==> config.mk <==
export PLATFORM = ihp-sg13g2
export DESIGN_NAME = uart_multi_pop_tx
export DESIGN_NICKNAME = d
export VERILOG_FILES = /design/src/rtl/uart_multi_pop_tx.sv
export SDC_FILE = /design/constraint.sdc
export NUM_CORES = 1
export LEC_CHECK = 0
export BUFFER_PORTS_ARGS = -buffer_cell sg13g2_buf_2
export CAP_MARGIN = 10
export CELL_PAD_IN_SITES_DETAIL_PLACEMENT = 0
export CELL_PAD_IN_SITES_GLOBAL_PLACEMENT = 1
export CORE_ASPECT_RATIO = 0.7
export CORE_MARGIN = 35
export CORE_UTILIZATION = 30
export CTS_BUF_LIST = sg13g2_buf_8
export CTS_CLUSTER_SIZE = 7
export DETAILED_ROUTE_END_ITERATION = 8
export PLACE_DENSITY = 0.58
export SLEW_MARGIN = 10
export SYNTH_ARGS = -nofsm -noshare
export SYNTH_HDL_FRONTEND = slang
export SYNTH_SLANG_ARGS = --single-unit
==> constraint.sdc <==
create_clock -name clk -period 1.6 [get_ports clk]
set_input_delay 0.16 -clock clk [delete_from_list [all_inputs] [get_ports clk]]
set_output_delay 0.16 -clock clk [all_outputs]
set_load 0.02 [all_outputs]
==> src/rtl/uart_multi_pop_tx.sv <==
// Drains up to N words per pop from the multi-pop TX FIFO and serializes each
// as a start bit, W data bits LSB first, and one stop bit on tx.
module uart_multi_pop_tx #(
   parameter  int W            = 8,
   parameter  int N            = 2,
   parameter  int CLKS_PER_BIT = 16,
   localparam int WN           = $clog2(N + 1)
) (
   input  logic                clk,
   input  logic                rst,
   input  logic                enable,
   input  logic [WN-1:0]       can_pop,
   input  logic [N-1:0][W-1:0] pop_data,
   output logic [WN-1:0]       pop,
   output logic                tx,
   output logic                busy
);

   localparam int IW = (N > 1) ? $clog2(N) : 1;
   localparam int BW = (CLKS_PER_BIT > 1) ? $clog2(CLKS_PER_BIT) : 1;
   localparam int DW = (W > 1) ? $clog2(W) : 1;

   typedef enum logic [1:0] {
      IDLE  = 2'd0,
      START = 2'd1,
      DATA  = 2'd2,
      STOP  = 2'd3
   } state_t;

   state_t               state_q, state_d;
   logic [WN-1:0]        cnt_q, cnt_d;
   logic [IW-1:0]        idx_q, idx_d;
   logic [BW-1:0]        baud_q, baud_d;
   logic [DW-1:0]        bitn_q, bitn_d;
   logic                 tx_q, tx_d;
   logic [N-1:0][W-1:0]  word_buf_q, word_buf_d;
   logic                 baud_wrap;

   // Unsigned clamp of the FIFO's available count to the batch size.
   function automatic logic [WN-1:0] clamp_pop(input logic [WN-1:0] avail);
      if (avail > WN'(N)) return WN'(N);
      return avail;
   endfunction

   assign baud_wrap = (baud_q == BW'(CLKS_PER_BIT - 1));

   always_comb begin
      state_d    = state_q;
      cnt_d      = cnt_q;
      idx_d      = idx_q;
      baud_d     = baud_q;
      bitn_d     = bitn_q;
      word_buf_d = word_buf_q;
      pop        = '0;

      case (state_q)
         IDLE: begin
            // No words are consumed while reset is held.
            if (enable && (can_pop != '0) && !rst) begin
               pop = clamp_pop(can_pop);
               for (int i = 0; i < N; i++) begin
                  if (i < int'(pop)) word_buf_d[i] = pop_data[i];
               end
               cnt_d   = pop;
               idx_d   = '0;
               baud_d  = '0;
               state_d = START;
            end
         end
         START: begin
            baud_d = baud_wrap ? '0 : baud_q + BW'(1);
            if (baud_wrap) begin
               bitn_d  = '0;
               state_d = DATA;
            end
         end
         DATA: begin
            baud_d = baud_wrap ? '0 : baud_q + BW'(1);
            if (baud_wrap) begin
               if (bitn_q == DW'(W - 1)) state_d = STOP;
               else                      bitn_d  = bitn_q + DW'(1);
            end
         end
         STOP: begin
            baud_d = baud_wrap ? '0 : baud_q + BW'(1);
            if (baud_wrap) begin
               cnt_d   = cnt_q - WN'(1);
               idx_d   = idx_q + IW'(1);
               state_d = (cnt_q != WN'(1)) ? START : IDLE;
            end
         end
         default: state_d = IDLE;
      endcase

      // tx is registered from the next state so the start bit appears the
      // cycle right after the pop.
      case (state_d)
         START:   tx_d = 1'b0;
         DATA:    tx_d = word_buf_d[idx_d][bitn_d];
         default: tx_d = 1'b1;
      endcase
   end

   always_ff @(posedge clk or posedge rst) begin
      if (rst) begin
         state_q <= IDLE;
         cnt_q   <= '0;
         idx_q   <= '0;
         baud_q  <= '0;
         bitn_q  <= '0;
         tx_q    <= 1'b1;
      end else begin
         state_q <= state_d;
         cnt_q   <= cnt_d;
         idx_q   <= idx_d;
         baud_q  <= baud_d;
         bitn_q  <= bitn_d;
         tx_q    <= tx_d;
      end
   end

   // Buffered words are only meaningful while a batch is active.
   always_ff @(posedge clk) begin
      word_buf_q <= word_buf_d;
   end

   assign tx   = tx_q;
   assign busy = (state_q != IDLE);

endmodule
==> impl_metrics.toml, run 1 <==
[setup_path]
startpoint = "baud_q[2]$_DFFE_PP0P_"
worst_ep_arrival_time_ns = 1.48
cp-end-kind = "flip-flop"
worstReg2RegStart = "baud_q[2]$_DFFE_PP0P_"
cp.required_ns = 1.64
rr_worst_depth = 9
crit_end = "tx$_DFF_PP1_"
crit_fanout = 7
critPathLaunchType = "flip-flop"
r2r-end = "tx$_DFF_PP1_"
r2r_slack_ns = 0.17
crit_type = "flip-flop to flip-flop"

[die]
taps = 0
rows = 20
fp.coreArea_um2 = 8710
die_w_um = 186
die_h_um = 151
start_util_pct = 32.2
die-area_um2 = 28000
ios = 25

[sta]
setup_viol = 0
post-route-period-util_pct = 89.6
hold_viol_final = 0
drv_fanout = 0
rsz0062_at_grt = "no"
fmax_mhz = 698
worst_pin_slew_ns = 0.235
max-slew-margin-rel_pct = 90.6
finalCriticalPeriod_ns = 1.43
maxSlewViolCount = 0
skew_ns = 0.00158

[detailed_routing]
wl_metal3_mm = 2.44
wl_metal4_um = 81
wl_per_cell_um = 25.9
drt_iter0_drc = 47
num_vias = 1207
final_antenna_net_count = 0
drt-vias-per-instance = 5.80
wl_metal2_mm = 2.83
drt-total-wl_mm = 5.38
drc = 0
drt_pass1_iterations = 4

[placed_design]
dpl_cell_area_um2 = 3080
numPortBuffers = 24
gp_congestion = 0.478
dpl.hpwl_mm = 4.32

[finish]
antenna-diode-count = 0
area.growth.synth_to_final_pct = 19.9
stdcell_area_um2 = 3360
multi_input_area_um2 = 1180
drive_gt1_share_pct = 22.1
seq_area_um2 = 1420
final_util_pct = 38.6
final_nets = 228
n_fill_cell = 570

[outcome]
status = "finished, final reports clean"

[global_route]
grt_max_degree = 9
overflow = 0
grtUsagemetal3_pct = 4.78
antenna_found_initial = 0
metal2_usage_pct = 6.59
first_global_vias = 1312
grt_busiest_layer = "Metal2"
metal4_usage_pct = 0
grt_pass1_wl_mm = 8.39
grt.total_usage_pct = 2.79

[clocking]
h-tree-depth = 3
cts_buffers = 9
cts_sinks = 29
hold_buffers = 0
cts_tree = "built"
insertion_delay_ns = 0.17
clkTransAtPathRegs_ns = 0.02
clock_path_buffers = 2
ctsRootBufferMaster = "buf_8"

[pwr]
peakVddDrop_mv = 10.6
leakage_nw = 347
p_total_mw = 2.69
pwr_density_cell_nw_per_um2 = 802

[yosys]
seq_area_frac_synth_pct = 50.7
synth_warnings = 1
yosys.cell_types.count = 30
synth.ff_latch_count = 29
synth.avg_cell_area_um2 = 19.1
syn_area_um2 = 2800
synthCells = 147

[worst_hold_path]
hold_class = "input pin to flip-flop"

[flow_run]
maxCapViolations = 0
cell usage in the layout, fill, tap and decap left out:
master / count
a21oi_1: 7
dfrbpq_1: 29
nor3_1: 3
nor2b_1: 3
buf_8: 9
a221oi_1: 3
tiehi: 16
nand2b_1: 6
nor4_1: 1
inv_1: 13
mux2_1: 13
a21o_1: 2
and3_1: 1
nand2_1: 10
buf_4: 1
mux2_2: 7
a22oi_1: 1
buf_1: 13
xnor2_1: 1
nor2_2: 1
nand3_1: 8
or2_1: 3
nand4_1: 6
and2_1: 1
mux4_1: 2
nor2_1: 6
o21ai_1: 13
and4_1: 1
buf_2: 28
flip-flops by register name (all words and copies together) (netlist names):
signal and cells:
word_buf_q 16, baud_q 4, bitn_q 3, cnt_q 2, state_q 2, idx_q 1, tx 1
area by class of cell:
type,count,area share [%]
clock inverters,3,0.486
tie cells,16,3.46
inverters,10,1.62
multi-input cells,99,35.0
repair buffers,42,10.8
flip-flops and latches,29,42.3
clock buffers,9,6.32
cells in the mapped netlist (all sizes together):
cell type,n,share of area (%)
a22oi,1,0.39
o21ai,13,4.2
nand3,8,2.6
nor2b,3,0.97
mux4,2,2.7
a21oi,7,2.3
xnor2,1,0.52
nor3,3,0.97
dfrbpq,29,51
nor2,7,1.9
or2,3,0.97
nand4,6,2.3
nor4,1,0.39
inv,10,1.9
tiehi,1,0.26
buf,8,5.1
mux2,20,13
and3,1,0.45
and4,1,0.52
a21o,2,0.91
a221oi,3,1.6
nand2,10,2.6
nand2b,6,1.9
and2,1,0.32
repair_timing:
action	CTS	global route
resized for setup	0	0
hold endpoints to repair	0	0
setup endpoints to repair	1	1
pin swaps	1	1
setup buffers	2	3
metal layers:
layer	part of all wire, %	vias to the layer above
Metal5	0.46	-
Metal4	1.5	2
Metal3	45	21
Metal2	53	535
Metal1	-	649
critical path, cell delays in order, from the launching register on:
cell      delay [ns]
dfrbpq_1        0.20
nand4_1         0.07
buf_1           0.15
o21ai_1         0.09
a221oi_1        0.16
buf_2           0.15
mux4_1          0.25
a22oi_1         0.10
nand3_1         0.09
nand3_1         0.05
worst min-delay path by stage:
| stage | startpoint | endpoint | slack (ns) | cells past startpoint |
|---|---|---|---|---|
| finish | pop_data[15] | word_buf_q[15]$_DFF_P_ | 0.20 | 2 |
| global route | pop_data[15] | word_buf_q[15]$_DFF_P_ | 0.19 | 2 |
| CTS | pop_data[15] | word_buf_q[15]$_DFF_P_ | 0.19 | 2 |
| detailed placement | cnt_q[0]$_DFFE_PP0P_ | cnt_q[0]$_DFFE_PP0P_ | 0.30 | 1 |
| global placement | baud_q[3]$_DFFE_PP0P_ | baud_q[3]$_DFFE_PP0P_ | 0.30 | 1 |
| floorplan | baud_q[3]$_DFFE_PP0P_ | baud_q[3]$_DFFE_PP0P_ | 0.28 | 1 |
through the flow:
step	hold slack (ns)	TNS, ns	cells	worst slack, ns
final	0.204	0	208	0.167
after global routing	0.188	0	208	0.0542
after CTS	0.194	0	205	0.0345
after detailed placement	0.300	-0.0630	191	-0.0630
after global placement	0.298	0	191	0.0118
after floorplan	0.282	0	162	0.263
cell families after synthesis:
logic type / synth area share (%)
compound gates: 9.33
xor+xnor: 0.518
buf+inv: 7.06
flops: 50.7
mux: 16.1
other cells: 0.259
simple gates: 16.0
power by group:
part / internal (mW) / total, mW / switching, mW
sequential: 1.40 / 1.49 / 0.0952
clock: 0.417 / 0.625 / 0.208
combinational: 0.302 / 0.577 / 0.275
total: 2.12 / 2.69 / 0.579
Note: power is estimated with default switching activity, not from simulation.
==> run 2, diff against run 1 <==
--- a/config.mk
+++ b/config.mk
@@ -11,11 +11,11 @@
 export CELL_PAD_IN_SITES_GLOBAL_PLACEMENT = 1
 export CORE_ASPECT_RATIO = 0.7
 export CORE_MARGIN = 35
-export CORE_UTILIZATION = 30
+export CORE_UTILIZATION = 47
 export CTS_BUF_LIST = sg13g2_buf_8
 export CTS_CLUSTER_SIZE = 7
 export DETAILED_ROUTE_END_ITERATION = 8
-export PLACE_DENSITY = 0.58
+export PLACE_DENSITY = 0.84
 export SLEW_MARGIN = 10
 export SYNTH_ARGS = -nofsm -noshare
 export SYNTH_HDL_FRONTEND = slang
==> constraint.sdc (replaced) <==
create_clock -name clk -period 1.6 [get_ports clk]
set_input_delay 0.32 -clock clk [delete_from_list [all_inputs] [get_ports clk]]
set_output_delay 0.32 -clock clk [all_outputs]
set_load 0.02 [all_outputs]
==> impl_metrics.toml, run 2 (synthesis results as in run 1) <==
[outcome]
status = "finished, final reports clean"

[global_route]
grt_pass1_wl_mm = 8.40
overflow = 0
first_global_vias = 1335
grt_max_degree = 9
antenna_found_initial = 0
grt.total_usage_pct = 3.57

[pwr]
pwr_density_cell_nw_per_um2 = 807
p_total_mw = 2.72
leakage_nw = 157
peakVddDrop_mv = 4.95

[placed_design]
numPortBuffers = 24
gp_congestion = 0.494
dp_slack_ns = -0.00433
dpl.hpwl_mm = 4.33
dpl_cell_area_um2 = 3110

[sta]
hold_viol_final = 0
rsz0062_at_grt = "no"
setup_ws_ns = 0.135
skew_ns = 0.00252
drv_fanout = 0
post-route-period-util_pct = 91.5
finalCriticalPeriod_ns = 1.46
maxSlewViolCount = 0
fmax_mhz = 683
max-slew-margin-rel_pct = 90.7
worst_pin_slew_ns = 0.233
setup_viol = 0

[clocking]
cts_sinks = 29
cts_resized = 0
clkTransAtPathRegs_ns = 0.02
hold_buffers = 0
h-tree-depth = 3
cts_tree = "built"
clock_path_buffers = 2
insertion_delay_ns = 0.17
cts_buffers = 9
ctsRootBufferMaster = "buf_8"
cts_setup_buffers = 0

[finish]
regMostFlops = "word_buf_q"
final_common_cell = "dfrbpq_1"
seq_area_um2 = 1420
antenna-diode-count = 0
largest_registers = "word_buf_q (16), baud_q (4), bitn_q (3)"
drive_gt1_share_pct = 22.6
final_util_pct = 60.4
multi_input_area_um2 = 1180
final_nets = 228
largest_reg_flops = 16
final_cell_mix = "dfrbpq_1, buf_2, tiehi"
n_fill_cell = 302
area.growth.synth_to_final_pct = 20.1
stdcell_area_um2 = 3370

[die]
die_w_um = 162
rows = 16
taps = 0
die_h_um = 135
ios = 25
start_util_pct = 50.3
die-area_um2 = 21800
fp.coreArea_um2 = 5570

[detailed_routing]
wl_metal3_mm = 2.64
drc = 0
drt-total-wl_mm = 5.47
wl_metal4_um = 78
final_antenna_net_count = 0
wl_metal2_mm = 2.75
drt_iter0_drc = 29
wl_per_cell_um = 26.3
drt_pass1_iterations = 4
num_vias = 1220
drt-vias-per-instance = 5.87

[setup_path]
cp_common_cell = "nand3_1"
critical_path_buf_inv_count = 2
path_cells = "nand4_1 -> buf_1 -> o21ai_1 -> a221oi_1 -> buf_2 -> mux4_1 -> a22oi_1 -> nand3_1 -> nand3_1"
cp_slowest_stage_delay_ns = 0.25
cp.required_ns = 1.65
cp-end-kind = "flip-flop"
critical-path-slowest-cell = "mux4_1"
cpLargestDelayFamily = "compound AO/OA/AOI/OAI gates"
crit_fanout = 8
worst_ep_arrival_time_ns = 1.51
critPathLaunchType = "flip-flop"
crit_type = "flip-flop to flip-flop"
startpoint = "baud_q[2]$_DFFE_PP0P_"
worstReg2RegStart = "baud_q[2]$_DFFE_PP0P_"

[worst_hold_path]
hold_class = "flip-flop to flip-flop"
hold_path_startpoint = "baud_q[3]$_DFFE_PP0P_"

[flow_run]
maxCapViolations = 0
-- run 2: worst paths after layout --
kind                                    endpoint  slack, ns  cells after the start
hold reg to reg            baud_q[3]$_DFFE_PP0P_       0.31                      1
min in group asynchronous  baud_q[0]$_DFFE_PP0P_       0.49                      2
setup reg to reg                    tx$_DFF_PP1_       0.14                      9
setup / recovery                    tx$_DFF_PP1_       0.14                      9
hold / removal             baud_q[3]$_DFFE_PP0P_       0.31                      1
max in group asynchronous    bitn_q[0]$_DFF_PP0_       0.81                      3
-- run 2: layer usage --
metal | global-route usage [%] | share of wire (%) | vias to the layer above
Metal3 | 6.60 | 48 | 18
Metal2 | 7.77 | 50 | 548
Metal1 | - | - | 654
Metal5 | 0 | 0 | -
Metal4 | 0 | 1.4 | 0
-- run 2: layout make-up --
class / instances / area share, %
Sequential cell: 29 / 42.2
Multi-Input combinational cell: 99 / 34.9
Timing Repair Buffer: 42 / 11.0
Clock buffer: 9 / 6.31
Tie cell: 16 / 3.45
Inverter: 10 / 1.62
Clock inverter: 3 / 0.485
-- run 2: through the flow --
stage	hold slack [ns]	setup TNS, ns	instances
global route	0.334	0	208
finish	0.313	0	208
global placement	0.294	0	193
floorplan	0.282	0	162
CTS	0.312	0	205
detailed placement	0.305	-0.00433	193
-- run 2: where the power goes --
part | total (mW) | internal (mW) | switching [mW]
registers | 1.50 | 1.40 | 0.106
clock network | 0.634 | 0.417 | 0.217
logic | 0.579 | 0.303 | 0.276
total | 2.72 | 2.12 | 0.599
==> run 3, diff against run 2 <==
==> constraint.sdc (replaced) <==
create_clock -name clk -period 1.4 [get_ports clk]
set_input_delay 0.14 -clock clk [delete_from_list [all_inputs] [get_ports clk]]
set_output_delay 0.14 -clock clk [all_outputs]
set_load 0.02 [all_outputs]
==> impl_metrics.toml, run 3 (synthesis results as in run 1) <==
[outcome]
status = "finished, violations left"
failed_checks = "negative setup slack"

[setup_path]
cp.required_ns = 1.45
critical-path-slowest-cell = "mux4_1"
path_cells = "nand4_1 -> buf_1 -> or2_1 -> a221oi_1 -> buf_2 -> mux4_1 -> nand2b_1 -> nand4_1 -> nand3_1"
crit_type = "flip-flop to flip-flop"
cp-end-kind = "flip-flop"
critPathLaunchType = "flip-flop"
cp_slowest_stage_delay_ns = 0.22
crit_fanout = 3
worst_ep_arrival_time_ns = 1.46
cpLargestDelayFamily = "simple AND/OR/NAND/NOR gates"
critical_path_buf_inv_count = 2
cp_common_cell = "nand4_1"

[placed_design]
gp_congestion = 0.500
dpl.hpwl_mm = 4.38
dpl.cell_count = 197
numPortBuffers = 24
dp_slack_ns = -0.0676
dpl_cell_area_um2 = 3140

[detailed_routing]
wl_metal2_mm = 3.18
drt-vias-per-instance = 5.91
wl_metal4_um = 147
final_antenna_net_count = 0
wl_metal3_mm = 2.65
num_vias = 1306
drc = 0
drt-total-wl_mm = 5.97
drt_iter0_drc = 58
drt_pass1_iterations = 4
wl_per_cell_um = 27.0

[sta]
worst_pin_slew_ns = 0.252
hold_viol_final = 0
skew_ns = 0.00374
max-slew-margin-rel_pct = 89.9
setup_ws_ns = -0.0143
finalCriticalPeriod_ns = 1.41
fmax_mhz = 707
setup_viol = 1
post-route-period-util_pct = 101
maxSlewViolCount = 0
hold_ws_ns = 0.182
rsz0062_at_grt = "yes"
drv_fanout = 0

[die]
rows = 16
taps = 0
die_h_um = 135
start_util_pct = 50.3
die_w_um = 162
ios = 25
fp.coreArea_um2 = 5570
die-area_um2 = 21800

[clocking]
clock_path_buffers = 2
hold_buffers = 0
cts_buffers = 9
clkTransAtPathRegs_ns = 0.03
cts_tree = "built"
insertion_delay_ns = 0.17
ctsRootBufferMaster = "buf_8"
h-tree-depth = 3
cts_sinks = 29

[global_route]
overflow = 0
grt.total_usage_pct = 3.62
grt_pass1_wl_mm = 8.70
antenna_found_initial = 0
grt_max_degree = 9
first_global_vias = 1322

[finish]
regMostFlops = "word_buf_q"
final_common_cell = "buf_2"
drive_gt1_share_pct = 28.1
final_cell_mix = "buf_2, dfrbpq_1, buf_1, tiehi"
final_nets = 241
largest_registers = "word_buf_q (16), baud_q (4), bitn_q (3)"
final_cells = 221
area.growth.synth_to_final_pct = 25.8
antenna-diode-count = 0
stdcell_area_um2 = 3520
largest_reg_flops = 16

[pwr]
p_total_mw = 3.17
leakage_nw = 154
peakVddDrop_mv = 5.06
pwr_density_cell_nw_per_um2 = 901

[worst_hold_path]
hold_class = "input pin to flip-flop"

[flow_run]
maxCapViolations = 0
run 3: changes by cell type in the layout (fill, tap and decap cells not counted):
cell,change
buf_1,+7
dfrbpq_1,-6
dfrbpq_2,+6
buf_2,+3
buf_4,+2
and4_1,-1
and4_2,+1
buf_8,+1
nor2_1,-1
nor2_2,+1
nor4_1,-1
nor4_2,+1
run 3: worst reg2reg max path: stages (launching register included):
cell	delay, ns
dfrbpq_2	0.19
nand4_1	0.15
buf_1	0.12
or2_1	0.12
a221oi_1	0.14
buf_2	0.13
mux4_1	0.22
nand2b_1	0.06
nand4_1	0.12
nand3_1	0.05
run 3: report_power, final:
part,internal [mW],switching [mW],total (mW)
sequential,1.61,0.101,1.71
clock,0.477,0.251,0.728
combinational,0.377,0.356,0.734
run 3: per-stage QoR:
stage	util [%]	setup TNS [ns]
2_1_floorplan	-	0
3_3_place_gp	56.4	-0.0108
3_5_place_dp	56.4	-0.0676
4_1_cts	60.8	0
5_1_grt	63.2	-0.0918
6_report	63.2	-0.0143
run 3: repair_timing:
item | in CTS | in global routing
setup buffers | 2 | 10
endpoints found under the setup margin | 1 | 1
pin swaps | 1 | 12
gates resized for setup | 2 | 16
run 3: final timing paths:
kind	start	endpoint	slack, ns	cells past startpoint
worst max-delay path	baud_q[2]$_DFFE_PP0P_	tx$_DFF_PP1_	-0.01	9
worst min-delay path	pop_data[14]	word_buf_q[14]$_DFF_P_	0.18	2
worst max register to register	baud_q[2]$_DFFE_PP0P_	tx$_DFF_PP1_	-0.01	9
worst min register to register	cnt_q[0]$_DFFE_PP0P_	cnt_q[0]$_DFFE_PP0P_	0.31	1
max in group asynchronous	rst	tx$_DFF_PP1_	0.77	3
min in group asynchronous	rst	baud_q[1]$_DFFE_PP0P_	0.30	2
run 3: area by class of cell:
class | instances | area (um2)
clock buffer | 9 | 212
clock inverter | 3 | 16.3
fill | 277 | 2050
inverter | 10 | 54.4
multi-input combinational | 99 | 1190
sequential | 29 | 1430
tie | 16 | 116
timing repair buffer | 55 | 501
run 3: layer usage:
metal | GRT usage (%) | part of all wire (%) | vias up
Metal2 | 8.61 | 53 | 600
Metal5 | 0 | 0 | -
Metal1 | - | - | 672
Metal3 | 6.13 | 44 | 34
Metal4 | 0 | 2.5 | 0
